File: config.mk
export PLATFORM = asap7
export DESIGN_NAME = vram_frame_reader
export DESIGN_NICKNAME = d
export VERILOG_FILES = /design/src/rtl/vram_frame_reader.sv
export SDC_FILE = /design/constraint.sdc
export NUM_CORES = 1
export LEC_CHECK = 0
export ABC_CLOCK_PERIOD_IN_PS = 1360
export BUFFER_PORTS_ARGS = -buffer_cell BUFx2_ASAP7_75t_R
export CORE_ASPECT_RATIO = 0.5
export CORE_UTILIZATION = 61
export CORNER = WC
export DETAILED_ROUTE_END_ITERATION = 7
export PLACE_DENSITY = 0.93
export RECOVER_POWER = 25
export SLEW_MARGIN = 0
export SYNTH_ARGS = -nofsm -noshare
export SYNTH_HDL_FRONTEND = slang
export SYNTH_SLANG_ARGS = --single-unit
File: constraint.sdc
# times in ps, capacitances in fF
create_clock -name clk -period 1360 [get_ports clk]
set_input_delay 136 -clock clk [delete_from_list [all_inputs] [get_ports clk]]
set_output_delay 136 -clock clk [all_outputs]
set_load 0.5 [all_outputs]
File: src/rtl/vram_frame_reader.sv
// Raster-order VRAM reader: issues one read per free buffer slot and streams pixels out
// through a 2-entry FIFO that absorbs the one-cycle RAM read latency.
module vram_frame_reader #(
    parameter int DISPLAY_WIDTH  = 240,
    parameter int DISPLAY_HEIGHT = 320,
    parameter int VRAM_W         = 16,
    localparam int VRAM_L        = DISPLAY_WIDTH * DISPLAY_HEIGHT,
    localparam int AW            = $clog2(VRAM_L)
) (
    input  logic              clk,
    input  logic              rstb,
    input  logic              ena,
    input  logic              start,
    output logic              busy,
    output logic              frame_done,
    output logic [AW-1:0]     vram_rd_addr,
    input  logic [VRAM_W-1:0] vram_rd_data,
    output logic [VRAM_W-1:0] pixel_data,
    output logic              pixel_valid,
    input  logic              pixel_ready,
    output logic              pixel_last
);

    typedef enum logic [1:0] {S_IDLE, S_STREAM, S_DRAIN} state_e;

    state_e            state_q, state_d;
    logic [AW-1:0]     addr_q;
    logic [1:0]        count_q;
    logic              inflight_q, inflight_last_q;
    logic [VRAM_W-1:0] head_data_q, tail_data_q;
    logic              head_last_q, tail_last_q;
    logic              frame_done_q;
    logic              pop, push, issue, at_last;

    assign pixel_valid  = (count_q != 2'd0);
    assign pixel_data   = head_data_q;
    assign pixel_last   = head_last_q;
    assign vram_rd_addr = addr_q;
    assign frame_done   = frame_done_q;

    assign pop     = pixel_valid & pixel_ready;
    assign push    = inflight_q;
    assign at_last = (addr_q == AW'(VRAM_L - 1));
    // Reserve a slot for every read in flight so a capture can never overflow the buffer.
    assign issue   = (state_q == S_STREAM) && ena &&
                     (({1'b0, count_q} + {2'b0, inflight_q}) < (3'd2 + {2'b0, pop}));

    always_ff @(posedge clk or negedge rstb) begin
        if (!rstb) begin
            state_q <= S_IDLE;
        end else begin
            state_q <= state_d;
        end
    end

    always_comb begin
        state_d = state_q;
        unique case (state_q)
            S_IDLE:   if (start) state_d = S_STREAM;
            S_STREAM: if (issue && at_last) state_d = S_DRAIN;
            S_DRAIN:  if (pop && head_last_q) state_d = S_IDLE;
            default:  state_d = S_IDLE;
        endcase
    end

    always_comb begin
        busy = (state_q != S_IDLE);
    end

    always_ff @(posedge clk or negedge rstb) begin
        if (!rstb) begin
            addr_q          <= '0;
            inflight_q      <= 1'b0;
            inflight_last_q <= 1'b0;
            frame_done_q    <= 1'b0;
        end else begin
            if (state_q == S_IDLE && start) begin
                addr_q <= '0;
            end else if (issue && !at_last) begin
                addr_q <= addr_q + AW'(1);
            end
            inflight_q      <= issue;
            inflight_last_q <= issue & at_last;
            frame_done_q    <= (state_q == S_DRAIN) && pop && head_last_q;
        end
    end

    // Head/tail FIFO; a push with pop at occupancy 1 writes straight into the head.
    always_ff @(posedge clk or negedge rstb) begin
        if (!rstb) begin
            count_q     <= 2'd0;
            head_data_q <= '0;
            head_last_q <= 1'b0;
            tail_data_q <= '0;
            tail_last_q <= 1'b0;
        end else begin
            unique case ({push, pop})
                2'b10: begin
                    if (count_q == 2'd0) begin
                        head_data_q <= vram_rd_data;
                        head_last_q <= inflight_last_q;
                    end else begin
                        tail_data_q <= vram_rd_data;
                        tail_last_q <= inflight_last_q;
                    end
                    count_q <= count_q + 2'd1;
                end
                2'b01: begin
                    head_data_q <= tail_data_q;
                    head_last_q <= tail_last_q;
                    count_q     <= count_q - 2'd1;
                end
                2'b11: begin
                    if (count_q == 2'd1) begin
                        head_data_q <= vram_rd_data;
                        head_last_q <= inflight_last_q;
                    end else begin
                        head_data_q <= tail_data_q;
                        head_last_q <= tail_last_q;
                        tail_data_q <= vram_rd_data;
                        tail_last_q <= inflight_last_q;
                    end
                end
                default: ;
            endcase
        end
    end

    occupancy_bound: assert property (@(posedge clk) disable iff (!rstb)
        ({1'b0, count_q} + {2'b0, inflight_q}) <= 3'd2);

endmodule

# After elaboration in Yosys (flattened, before gate mapping)
# Cells that the tools add are included.
classes:
  n_addsub: 5
  magnitude_cmp: 1
  n_eq_ne: 13
  n_mux: 19
  bitwise_logic: 2
  reduce_logical: 20
op_table:
  columns: ["cell", "n"]
  rows:
  - ["16-bit 2-to-1 mux", 4]
  - ["16-bit case mux with 3 select lines", 1]
  - ["17-bit 2-to-1 mux", 2]
  - ["16-bit case mux with 2 select lines", 1]
  - ["17-bit by 1-bit adder with 17-bit output (second input constant)", 1]
  - ["17-bit equality test (second input constant)", 1]
  - ["2-bit != test (second input constant)", 5]
  - ["2-bit nonzero test", 5]
  - ["1-bit logical AND", 8]
  - ["2-bit by 1-bit equality test with 1-bit output (second input constant)", 3]
  - ["2-bit equality test (second input constant)", 3]
  - ["2-bit 2-to-1 mux", 3]
  - ["2-bit case mux with 3 select lines", 1]
  - ["3-bit AND reduction", 2]
  - ["2-bit logical NOT", 2]
  - ["1-bit 2-to-1 mux", 4]
  - ["2-bit case mux with 2 select lines", 1]
  - ["2-bit by 1-bit adder with 3-bit output", 1]
  - ["2-bit by 1-bit adder with 3-bit output (first input constant)", 1]
  - ["3-bit less-than comparator", 1]
  - ["1-bit case mux with 3 select lines", 1]
  - ["3-bit nonzero test", 1]
  - ["2-bit by 1-bit adder with 2-bit output (second input constant)", 1]
  - ["1-bit AND", 2]
  - ["5 further kinds", 5]
word_totals:
  regBits: 58
  in_bits: 21
  out_inout_bits: 37

# Depth between registers and ports, before layout
# Gate-level depths: netlist (run 1).
depth:
  word_depth: 8
  ltp_mapped: 8
  mapped_depth_nobuf: 7

# Worst setup path after synthesis (run 1)
# No wires, ideal clock.
synth_timing:
  kind: "register to register"
  from: "register addr_q[1] (netlist: vram_rd_addr[1])"
  to: "register addr_q[2] (netlist: vram_rd_addr[2])"
  setup_ps: 35.0
  arrival_ps: 459.2
  required_time_ps: 1325.0
  path_slack_ps: 865.8
  path_stages_with_launch: 8
  path_buffers: 1
  period_less_slack_ps: 494.2
  path_cell_list: "DFFASRHQNx1 > OR4x1 > OR5x1 > OR5x1 > BUFx6f > NAND2x2 > OR4x2 > AND3x2"
synth_via:
  elab_chain_cells: 4
  elab_cells_between_ends: 7
  classes_between: "add/sub (1); eq/ne (1); mux (2); reduce/logical (3)"
synth_lines:
  columns: ["element", "line", "text"]
  rows:
  - ["start: declaration", "27", "logic [AW-1:0] addr_q;"]
  - ["start signal: assignment", "80", "addr_q <= addr_q + AW'(1);"]
  - ["parallel branches: the longest is 4 deep, another holds 17-bit by 1-bit adder with 17-bit output", null, null]
# Parallel ways; which one is timed is not known. The select of a mux whose other input is x is not followed.
# A chain may end at the register's enable or synchronous reset.

# Worst setup path after layout (run 1)
# Ends and elaborated chain as after synthesis.

==> run_results.csv, run 1 <==
group,metric,value,unit
worst_setup_path,timing.critical_path.mode_cell,"OR5x1",
detailed_routing,drtIter0Drc,85,
timing,grt_setup_unrepaired,"no",
worst_setup_path,timing.rr.end,"vram_rd_addr[2]$_DFFE_PN0P_",
timing,slew_viol_final,0,
worst_setup_path,r2r_cells,6,
worst_setup_path,cp.required,1424,ps
layout,syn_to_final_growth,20.5,%
layout,n_antenna_cell,0,
detailed_routing,wl_per_cell,1.72,µm
grt,grt_pass1_vias,3000,
timing,finalClockSkew,5.34,ps
synthesis,yosysWarningCount,1,
hold_path,holdPathEnd,"tail_data_q[3]$_DFFE_PN0P_",
die,ios,58,
detailed_routing,vias,3133,
timing,worst_pin_slew,237,ps
pwr,power_density,3520,nW/µm²
place,dp_hpwl,570,µm
worst_setup_path,cp-end-kind,"flip-flop",
worst_setup_path,cp_slowest_cell,"OR5x1",
flow_run,drv_cap,0,
synthesis,netlist_area,43.6,µm²
clock_network,clk_latency,88,ps
clock_network,cts_resized,0,
worst_setup_path,path_class,"flip-flop to flip-flop",
worst_setup_path,rrSetupSlack,823,ps
grt,grt_max_degree,37,
worst_setup_path,r2r_start,"vram_rd_addr[1]$_DFFE_PN0P_",
clock_network,cts_root_buffer,"BUFx4",
grt,grt_pass1_wl,1350,µm
clock_network,cts-buffers-inserted,9,
worst_setup_path,path_delay_family,"simple AND/OR/NAND/NOR gates",
clock_network,clock_sinks,58,
grt,grt_overflow,0,
synthesis,ys_seq_area_share,50.4,%
timing,max_slew_margin,26.0,%
synthesis,syn_avg_cell_area,0.141,µm²
worst_setup_path,worstSetupStartpoint,"vram_rd_addr[1]$_DFFE_PN0P_",
pwr,p_leak,484,nW
die,initial_core_util,64.7,%
place,port_buffers,57,
worst_setup_path,crit_fanout,7,
hold_path,worst_hold_path.num_cells,2,
detailed_routing,routed_via_density,6.67,
worst_setup_path,max_stage_delay,112,ps
clock_network,cts_hold_buf,0,
clock_network,clk_pin_slew_worst_paths,30,ps
clock_network,cts_setup_buffers,0,
worst_setup_path,critPathLaunchType,"flip-flop",
hold_path,min_path_type,"input port to flip-flop",
clock_network,cts.htree.levels,3,
place,gp_congestion,0.526,
timing,finalSetupViolations,0,
timing,fin_crit_sh,39.5,%
clock_network,cts.path.max_buffers,2,
synthesis,syn_inst,310,
pwr,vdd_ir_drop_max,1430,µV
die,core_area,67.4,µm²
layout,stdcell_count,470,
synthesis,ys_ff_latch,58,
timing,fmax,1860,MHz
timing,finalHoldViolCount,0,
layout,layout-drive-gt1-share,26.4,%
die,rows,21,
detailed_routing,ant_nets,0,
grt,grt.total_usage,9.58,%
die,dieArea,111,µm²
worst_setup_path,crit_buf_inv,0,
timing,layout_min_cycle_time,537,ps
worst_setup_path,crit_path_cell_trace,"OR4x1, OR5x1, OR5x1, NAND2x2, OR4x2, AND3x2",
die,die_h,7.98,µm
die,die_width,14.0,µm
clock_network,cts_tree,"done",
worst_setup_path,arrival,601,ps
outcome,status,"finished, final reports clean",
detailed_routing,drt_pre_antenna_iters,3,
detailed_routing,routed_wl,810,µm
layout,nets,444,
place,placed_cells,454,
synthesis,synth.distinct_cells,31,
timing,totalNegativeSetupSlack,0,ps
detailed_routing,drc,0,
hold_path,holdCritStartpoint,"vram_rd_data[3]",
-- worst register-to-register path: cells and delay by family, from the launching register on --
family	cells	stage delay, ps
flops	1	111
simple gates	6	401
-- metrics by stage --
| stage | setup WS (ps) | instance area [µm²] | hold slack, ps | util (%) | power [mW] |
|---|---|---|---|---|---|
| after floorplan | 866 | 46.1 | 85.6 | - | 0.133 |
| after global placement | 841 | 50.5 | 89.2 | 75.0 | 0.148 |
| after detailed placement | 828 | 50.5 | 89.6 | 75.0 | 0.151 |
| after CTS | 827 | 52.5 | 69.4 | 78.0 | 0.185 |
| after global routing | 816 | 52.5 | 72.2 | 78.0 | 0.192 |
| final | 823 | 52.5 | 77.3 | 78.0 | 0.185 |
-- routing by layer --
layer  wire (µm)  part of all wire (%)  vias up  track usage (%)
M1             -                     -     1157                -
M2           258                    32     1694             18.9
M3           416                    51      238             20.2
M4            97                    12       44             4.42
M5            38                   4.7        0             3.66
M6             0                     0        0                0
M7             0                     0        -                0
-- worst max path at each step --
stage | to | cells past startpoint | slack, ps
after CTS | vram_rd_addr[2]$_DFFE_PN0P_ | 6 | 827
after floorplan | vram_rd_addr[2]$_DFFE_PN0P_ | 7 | 866
after global placement | vram_rd_addr[2]$_DFFE_PN0P_ | 6 | 841
after detailed placement | vram_rd_addr[2]$_DFFE_PN0P_ | 6 | 828
final | vram_rd_addr[2]$_DFFE_PN0P_ | 6 | 823
after global routing | vram_rd_addr[2]$_DFFE_PN0P_ | 6 | 816
-- synth_stat cells --
master	count	area, µm²
DFFASRHQNx1	58	22.0
AO21x1	53	4.64
NOR2x1	53	4.64
INVx1	45	1.97
BUFx2	15	1.09
NAND2x1	10	0.875
AND3x1	8	0.700
AND2x2	7	0.612
OA21x2	6	0.612
OR4x1	6	0.612
XNOR2x2	6	0.962
OAI21x1	5	0.583
OR2x2	5	0.437
AOI21x1	4	0.467
OR3x1	4	0.350
OR5x1	4	0.467
XNOR2x1	3	0.525
AND3x2	2	0.204
AND4x1	2	0.204
AND4x2	2	0.233
OA211x2	2	0.233
AND2x4	1	0.146
AO21x2	1	0.102
AO32x1	1	0.117
BUFx6f	1	0.146
INVx2	1	0.0583
NAND2x2	1	0.146
NOR3x1	1	0.160
OR4x2	1	0.117
TIEHIx1	1	0.0437
XOR2x2	1	0.160
-- cell usage in the layout, fill, tap and decap left out, types with 3 or more instances in the layout --
| cell type | instances |
|---|---|
| AO21x1 | 53 |
| XNOR2x2 | 6 |
| BUFx2 | 63 |
| INVx1 | 45 |
| BUFx8 | 3 |
| BUFx4 | 9 |
| DFFASRHQNx1 | 58 |
| XNOR2x1 | 3 |
| AND2x2 | 7 |
| NOR2x1 | 53 |
| AND3x1 | 8 |
| OR4x1 | 6 |
| OAI21x1 | 5 |
| NAND2x1 | 10 |
| OA21x2 | 6 |
| AOI21x1 | 4 |
| OR5x1 | 4 |
| OR2x2 | 5 |
| TIEHIx1 | 58 |
| OR3x1 | 4 |
-- flip-flops by register name, summed over array words and instances (netlist names), 2 cells and up --
signal	flops
vram_rd_addr	17
count_q	2
pixel_data	16
tail_data_q	16
state_q	2
-- power breakdown --
| part | switching, mW | leakage, nW | internal, mW |
|---|---|---|---|
| sequential | 0.0143 | 134 | 0.0594 |
| clock | 0.0135 | 35.1 | 0.0209 |
| combinational | 0.0361 | 314 | 0.0402 |
-- cell type report --
class	count	area (µm²)
tie	58	2.54
timing repair buffer	61	4.45
sequential	58	22.0
tap	42	1.22
clock buffer	16	2.00
inverter	46	2.03
fill	296	14.8
multi-input combinational	189	18.3
-- kinds of logic after synthesis --
kind of cell           after synthesis  share of synthesized area, %
AND/OR/NAND/NOR                    107                          22.7
XOR/XNOR                            10                          3.78
other                                1                         0.100
buffers and inverters               62                          7.49
flip-flops                          58                          50.4
AO/OA/AOI/OAI                       72                          15.5
Power figures use the tool's default switching activity.
==> run 2, diff against run 1 <==
--- a/config.mk
+++ b/config.mk
@@ -5,13 +5,13 @@
 export SDC_FILE = /design/constraint.sdc
 export NUM_CORES = 1
 export LEC_CHECK = 0
-export ABC_CLOCK_PERIOD_IN_PS = 1360
+export ABC_CLOCK_PERIOD_IN_PS = 430
 export BUFFER_PORTS_ARGS = -buffer_cell BUFx2_ASAP7_75t_R
 export CORE_ASPECT_RATIO = 0.5
-export CORE_UTILIZATION = 61
+export CORE_UTILIZATION = 51
 export CORNER = WC
 export DETAILED_ROUTE_END_ITERATION = 7
-export PLACE_DENSITY = 0.93
+export PLACE_DENSITY = 0.84
 export RECOVER_POWER = 25
 export SLEW_MARGIN = 0
 export SYNTH_ARGS = -nofsm -noshare
==> constraint.sdc (replaced) <==
# times in ps, capacitances in fF
create_clock -name clk -period 430 [get_ports clk]
set_input_delay 43 -clock clk [delete_from_list [all_inputs] [get_ports clk]]
set_output_delay 43 -clock clk [all_outputs]
set_load 0.5 [all_outputs]
==> run 2 against run 1 <==
The flow now finishes with violations (negative setup slack). Combinational power rose to 3.6 times the previous value. First-iteration DRC count fell by 32%. Highest routed layer unchanged. Clock power rose to 2.9 times the previous value. Largest power group unchanged. Non-clock buffer count rose by 53. Critical path type unchanged. Worst setup slack got worse by 860 ps. Routed wire length fell by 3.1%. Power rose to 3.2 times the previous value. Cell count rose by 12%. Final area rose by 7.8%. Die area rose by 16%. Maximum frequency rose by 14%.
==> run_results.csv, run 2 (same netlist as run 1, synthesis figures left out) <==
group,metric,value,unit
grt,grt_max_degree,43,
die,initial_core_util,53.9,%
pwr,swShare,34.3,%
outcome,violations,"negative setup slack",
die,die_width,15.1,µm
worst_setup_path,crit_fanout,6,
pwr,share_seq_of_total_power,37.4,%
layout,fillCellCount,444,
timing,setup_ws,-40.4,ps
die,core_area,80.8,µm²
timing,fin_crit_sh,109,%
timing,grt_setup_unrepaired,"yes",
worst_setup_path,rrSetupSlack,-40,ps
worst_setup_path,timing.critical_path.mode_cell,"OR5x1",
pwr,p_leak,552,nW
grt,grt_busiest_layer,"M2",
worst_setup_path,max_stage_delay,104,ps
worst_setup_path,r2r_start,"vram_rd_addr[0]$_DFFE_PN0P_",
clock_network,clk_latency,87,ps
die,die_h,8.54,µm
clock_network,cts.path.max_buffers,2,
worst_setup_path,cp.required,492,ps
layout,syn_to_final_growth,29.9,%
place,gp_congestion,0.519,
clock_network,cts.htree.levels,3,
detailed_routing,routed_via_density,6.06,
layout,multi_input_area,18.3,µm²
pwr,power_density,10500,nW/µm²
detailed_routing,wl_per_cell,1.49,µm
layout,n_antenna_cell,0,
grt,m4_usage,3.27,%
grt,grt.total_usage,8.05,%
clock_network,cts-buffers-inserted,9,
detailed_routing,drc,0,
detailed_routing,ant_nets,0,
worst_setup_path,crit_path_cell_trace,"OR4x1, OR5x1, OR5x1, NAND2x2, OR4x2, AND3x2",
worst_setup_path,arrival,532,ps
clock_network,cts_tree,"done",
worst_setup_path,cp_slowest_cell,"OR5x1",
layout,layout-drive-gt1-share,34.8,%
pwr,p_comb_share,45.9,%
timing,finalSetupViolations,16,
timing,slew_viol_final,0,
detailed_routing,routed_wl,785,µm
timing,finalHoldViolCount,0,
worst_setup_path,critPathLaunchType,"flip-flop",
grt,use_m2,16.6,%
clock_network,cts_root_buffer,"BUFx4",
grt,grt_pass1_vias,3030,
grt,m3_usage,16.4,%
hold_path,worst_hold_path.num_cells,3,
timing,layout_min_cycle_time,470,ps
layout,largest_reg_flops,17,
detailed_routing,vias,3185,
die,dieArea,129,µm²
layout,final_core_util,70.1,%
pwr,clkPwrFrac,16.7,%
grt,grt_pass1_wl,1310,µm
pwr,internal-power,0.391,mW
hold_path,holdCritStartpoint,"vram_rd_data[11]",
worst_setup_path,crit_buf_inv,0,
outcome,status,"finished, violations left",
clock_network,clk_pin_slew_worst_paths,29,ps
worst_setup_path,timing.rr.end,"vram_rd_addr[2]$_DFFE_PN0P_",
worst_setup_path,cp-end-kind,"flip-flop",
timing,max_slew_margin,13.2,%
pwr,p_sw,0.204,mW
timing,worst_pin_slew,278,ps
flow_run,drv_cap,0,
timing,fmax,2130,MHz
layout,nets,497,
worst_setup_path,path_class,"flip-flop to flip-flop",
timing,finalClockSkew,5.03,ps
clock_network,clock_sinks,58,
place,dp_hpwl,576,µm
die,ios,58,
detailed_routing,drt_pre_antenna_iters,4,
pwr,vdd_ir_drop_max,4770,µV
hold_path,holdPathEnd,"tail_data_q[11]$_DFFE_PN0P_",
layout,regArea,22.0,µm²
worst_setup_path,r2r_cells,6,
place,place_ws,-40.5,ps
die,rows,23,
layout,final_cell_mix,"107 x BUFx2, 58 x DFFASRHQNx1, 58 x TIEHIx1, 53 x AO21x1, 53 x NOR2x1",
worst_setup_path,path_delay_family,"simple AND/OR/NAND/NOR gates",
grt,grt_overflow,0,
place,port_buffers,57,
detailed_routing,drtIter0Drc,58,
hold_path,min_path_type,"input port to flip-flop",
layout,layout_commonest_cell,"BUFx2",
[run 2: cell count changes in the layout (fill, tap and decap cells not counted), moves of 2 or more]
cell | before | now
BUFx5 | 0 | 2
BUFx3 | 0 | 4
BUFx2 | 63 | 107
BUFx6f | 0 | 2
[run 2: layout make-up]
type	instances	share of cell area, %
Sequential cell	58	38.8
Multi-Input combinational cell	189	32.3
Timing Repair Buffer	114	15.2
Tie cell	58	4.48
Inverter	46	3.61
Clock buffer	14	3.04
Tap cell	46	2.37
Clock inverter	1	0.129
[run 2: routing by layer]
layer,up-vias,wire length [µm],share of wire [%]
M1,1262,-,-
M2,1710,283,36
M3,172,384,49
M4,41,77,9.8
M5,0,40,5.1
M6,0,0,0
M7,-,0,0
[run 2: how the worst max path moves through the flow]
stage                                           start                     endpoint  slack [ps]  cells past startpoint
final                     vram_rd_addr[0]$_DFFE_PN0P_  vram_rd_addr[2]$_DFFE_PN0P_         -40                      6
after global routing      vram_rd_addr[0]$_DFFE_PN0P_  vram_rd_addr[2]$_DFFE_PN0P_         -51                      6
after CTS                 vram_rd_addr[2]$_DFFE_PN0P_  vram_rd_addr[2]$_DFFE_PN0P_         -40                      6
after detailed placement  vram_rd_addr[2]$_DFFE_PN0P_  vram_rd_addr[2]$_DFFE_PN0P_         -40                      7
after global placement    vram_rd_addr[3]$_DFFE_PN0P_  vram_rd_addr[2]$_DFFE_PN0P_         -32                      7
after floorplan           vram_rd_addr[3]$_DFFE_PN0P_  vram_rd_addr[2]$_DFFE_PN0P_         -49                      7
[run 2: power groups by stage]
stage                     clock [mW]  combinational, mW  sequential (mW)
final                         0.0995              0.274            0.223
after global routing           0.104              0.290            0.226
after CTS                      0.100              0.271            0.223
after detailed placement           0              0.268            0.225
after global placement             0              0.264            0.224
after floorplan                    0              0.194            0.226
[run 2: repair_timing]
item | in CTS | in global routing
setup buffers | 1 | 4
hold endpoints to repair | 57 | 0
gates cloned | 0 | 0
hold buffers | 17 | 0
setup endpoints to repair | 18 | 17
pin swaps | 9 | 15
gates resized for setup | 2 | 2
[run 2: worst register-to-register path: cells and delay by family, from the launching register on]
kind | cells | stage delay (ps)
simple gates | 6 | 351
flops | 1 | 95
[run 2: stage by stage]
stage	cell area [µm²]	std cells	power (mW)	hold slack, ps	setup TNS, ps
6_report	56.6	526	0.596	11.4	-398
5_1_grt	56.6	526	0.620	6.50	-558
4_1_cts	56.3	522	0.595	7.13	-415
3_5_place_dp	53.2	489	0.493	81.9	-411
3_3_place_gp	53.2	489	0.488	81.4	-313
2_1_floorplan	46.1	367	0.421	14.8	-552
==> run 3, diff against run 2 <==
--- a/config.mk
+++ b/config.mk
@@ -13,7 +13,8 @@
 export DETAILED_ROUTE_END_ITERATION = 7
 export PLACE_DENSITY = 0.84
 export RECOVER_POWER = 25
-export SLEW_MARGIN = 0
+export SKIP_LAST_GASP = 1
+export SLEW_MARGIN = 20
 export SYNTH_ARGS = -nofsm -noshare
 export SYNTH_HDL_FRONTEND = slang
 export SYNTH_SLANG_ARGS = --single-unit
==> run 3 against run 2 <==
The flow still finishes with violations (negative setup slack). Critical path type unchanged. Clock power about the same. Sequential share of layout area unchanged. Via count decreased by 0.13%. Critical path depth unchanged. First-iteration DRC count unchanged. Global-route usage unchanged. Largest power group unchanged.
==> run_results.csv, run 3 (same netlist as run 1, synthesis figures left out) <==
group,metric,value,unit
layout,stdcell_count,526,
detailed_routing,routed_wl,785,µm
worst_setup_path,cp-end-kind,"flip-flop",
worst_setup_path,critPathLaunchType,"flip-flop",
worst_setup_path,r2r_start,"vram_rd_addr[0]$_DFFE_PN0P_",
layout,n_antenna_cell,0,
layout,multi_input_area,18.3,µm²
grt,grt_max_degree,43,
layout,layout-drive-gt1-share,34.8,%
worst_setup_path,crit_fanout,6,
layout,fillCellCount,444,
outcome,status,"finished, violations left",
die,die_h,8.54,µm
grt,grt.total_usage,8.05,%
clock_network,cts_root_buffer,"BUFx4",
detailed_routing,wl_per_cell,1.49,µm
grt,grt_pass1_vias,3030,
clock_network,clk_latency,87,ps
timing,finalClockSkew,5.03,ps
layout,final_core_util,70.1,%
place,dpl_cell_area,53.2,µm²
die,dieArea,129,µm²
layout,regArea,22.0,µm²
worst_setup_path,cp.required,492,ps
pwr,vdd_ir_drop_max,4770,µV
clock_network,cts-buffers-inserted,9,
place,placed_cells,489,
place,port_buffers,57,
worst_setup_path,arrival,532,ps
worst_setup_path,path_class,"flip-flop to flip-flop",
hold_path,holdCritStartpoint,"vram_rd_data[11]",
pwr,p_leak,552,nW
layout,finalInstanceArea,56.6,µm²
timing,finalHoldViolCount,0,
detailed_routing,wl_m2,283,µm
detailed_routing,drtIter0Drc,58,
pwr,power_density,10500,nW/µm²
timing,fin_crit_sh,109,%
layout,largest_reg_flops,17,
clock_network,cts.path.max_buffers,2,
detailed_routing,wl_m3,383,µm
timing,finalSetupViolations,16,
timing,fin_hold_ws,11.4,ps
clock_network,clk_pin_slew_worst_paths,29,ps
layout,final_cell_mix,"107 x BUFx2, 58 x DFFASRHQNx1, 58 x TIEHIx1, 53 x AO21x1, 53 x NOR2x1",
timing,grt_setup_unrepaired,"yes",
grt,grt_overflow,0,
outcome,violations,"negative setup slack",
clock_network,cts_tree,"done",
detailed_routing,route.m4.wl,78,µm
layout,nets,497,
layout,syn_to_final_growth,29.9,%
place,gp_congestion,0.519,
detailed_routing,routed_via_density,6.05,
detailed_routing,drt_pre_antenna_iters,4,
worst_setup_path,worstSetupStartpoint,"vram_rd_addr[0]$_DFFE_PN0P_",
detailed_routing,vias,3181,
hold_path,min_path_type,"input port to flip-flop",
timing,worst_pin_slew,278,ps
die,rows,23,
flow_run,drv_cap,0,
pwr,finalPower,0.596,mW
die,core_area,80.8,µm²
place,dp_hpwl,576,µm
detailed_routing,ant_nets,0,
layout,layout_commonest_cell,"BUFx2",
clock_network,cts.htree.levels,3,
detailed_routing,drc,0,
die,die_width,15.1,µm
timing,setup_ws,-40.3,ps
grt,grt_pass1_wl,1310,µm
die,initial_core_util,53.9,%
timing,fmax,2130,MHz
die,ios,58,
clock_network,clock_sinks,58,
timing,max_slew_margin,13.2,%
timing,layout_min_cycle_time,470,ps
timing,slew_viol_final,0,
-- run 3: final cells by class --
class / count / area share, %
clock buffer: 14 / 3.04
clock inverter: 1 / 0.129
inverter: 46 / 3.61
multi-input combinational: 189 / 32.3
sequential: 58 / 38.8
tap: 46 / 2.37
tie: 58 / 4.48
timing repair buffer: 114 / 15.2
-- run 3: worst paths after layout --
kind                                           endpoint  slack (ps)  cells after the start
max                         vram_rd_addr[2]$_DFFE_PN0P_         -40                      6
min                         tail_data_q[11]$_DFFE_PN0P_          11                      3
max reg2reg                 vram_rd_addr[2]$_DFFE_PN0P_         -40                      6
min reg2reg                     tail_last_q$_DFFE_PN0P_         104                      2
max in group asynchronous    tail_data_q[2]$_DFFE_PN0P_         237                      3
min in group asynchronous  vram_rd_addr[11]$_DFFE_PN0P_          33                      2
-- run 3: per-layer routing --
metal  vias to the layer above  share of wire [%]  track usage (%)
M1                        1262                  -                -
M2                        1706                 36             16.6
M3                         172                 49             16.4
M4                          41                9.9             3.27
M5                           0                5.1             3.26
M6                           0                  0                0
M7                           -                  0                0
-- run 3: metrics by stage --
stage | worst slack [ps] | TNS, ps
detailed placement | -40.5 | -411
floorplan | -49.2 | -552
finish | -40.3 | -398
global placement | -31.8 | -313
global route | -50.7 | -559
CTS | -39.8 | -415
-- run 3: worst max-delay path, cell delays in order, from the launching register on --
cell and delay [ps]:
DFFASRHQNx1 95, OR4x1 70, OR5x1 61, OR5x1 104, NAND2x2 41, OR4x2 34
AND3x2 39
-- run 3: what timing repair did --
action                     CTS  global route
setup endpoints to repair   18            17
setup buffers                1             4
pin swaps                    9            14
cloned                       0             0
hold endpoints to repair    57             0
resized for setup            2             2
hold buffers                17             0
-- run 3: report_power, final --
group | internal, mW | switching, mW
registers | 0.188 | 0.0346
clock network | 0.0576 | 0.0419
logic | 0.146 | 0.128
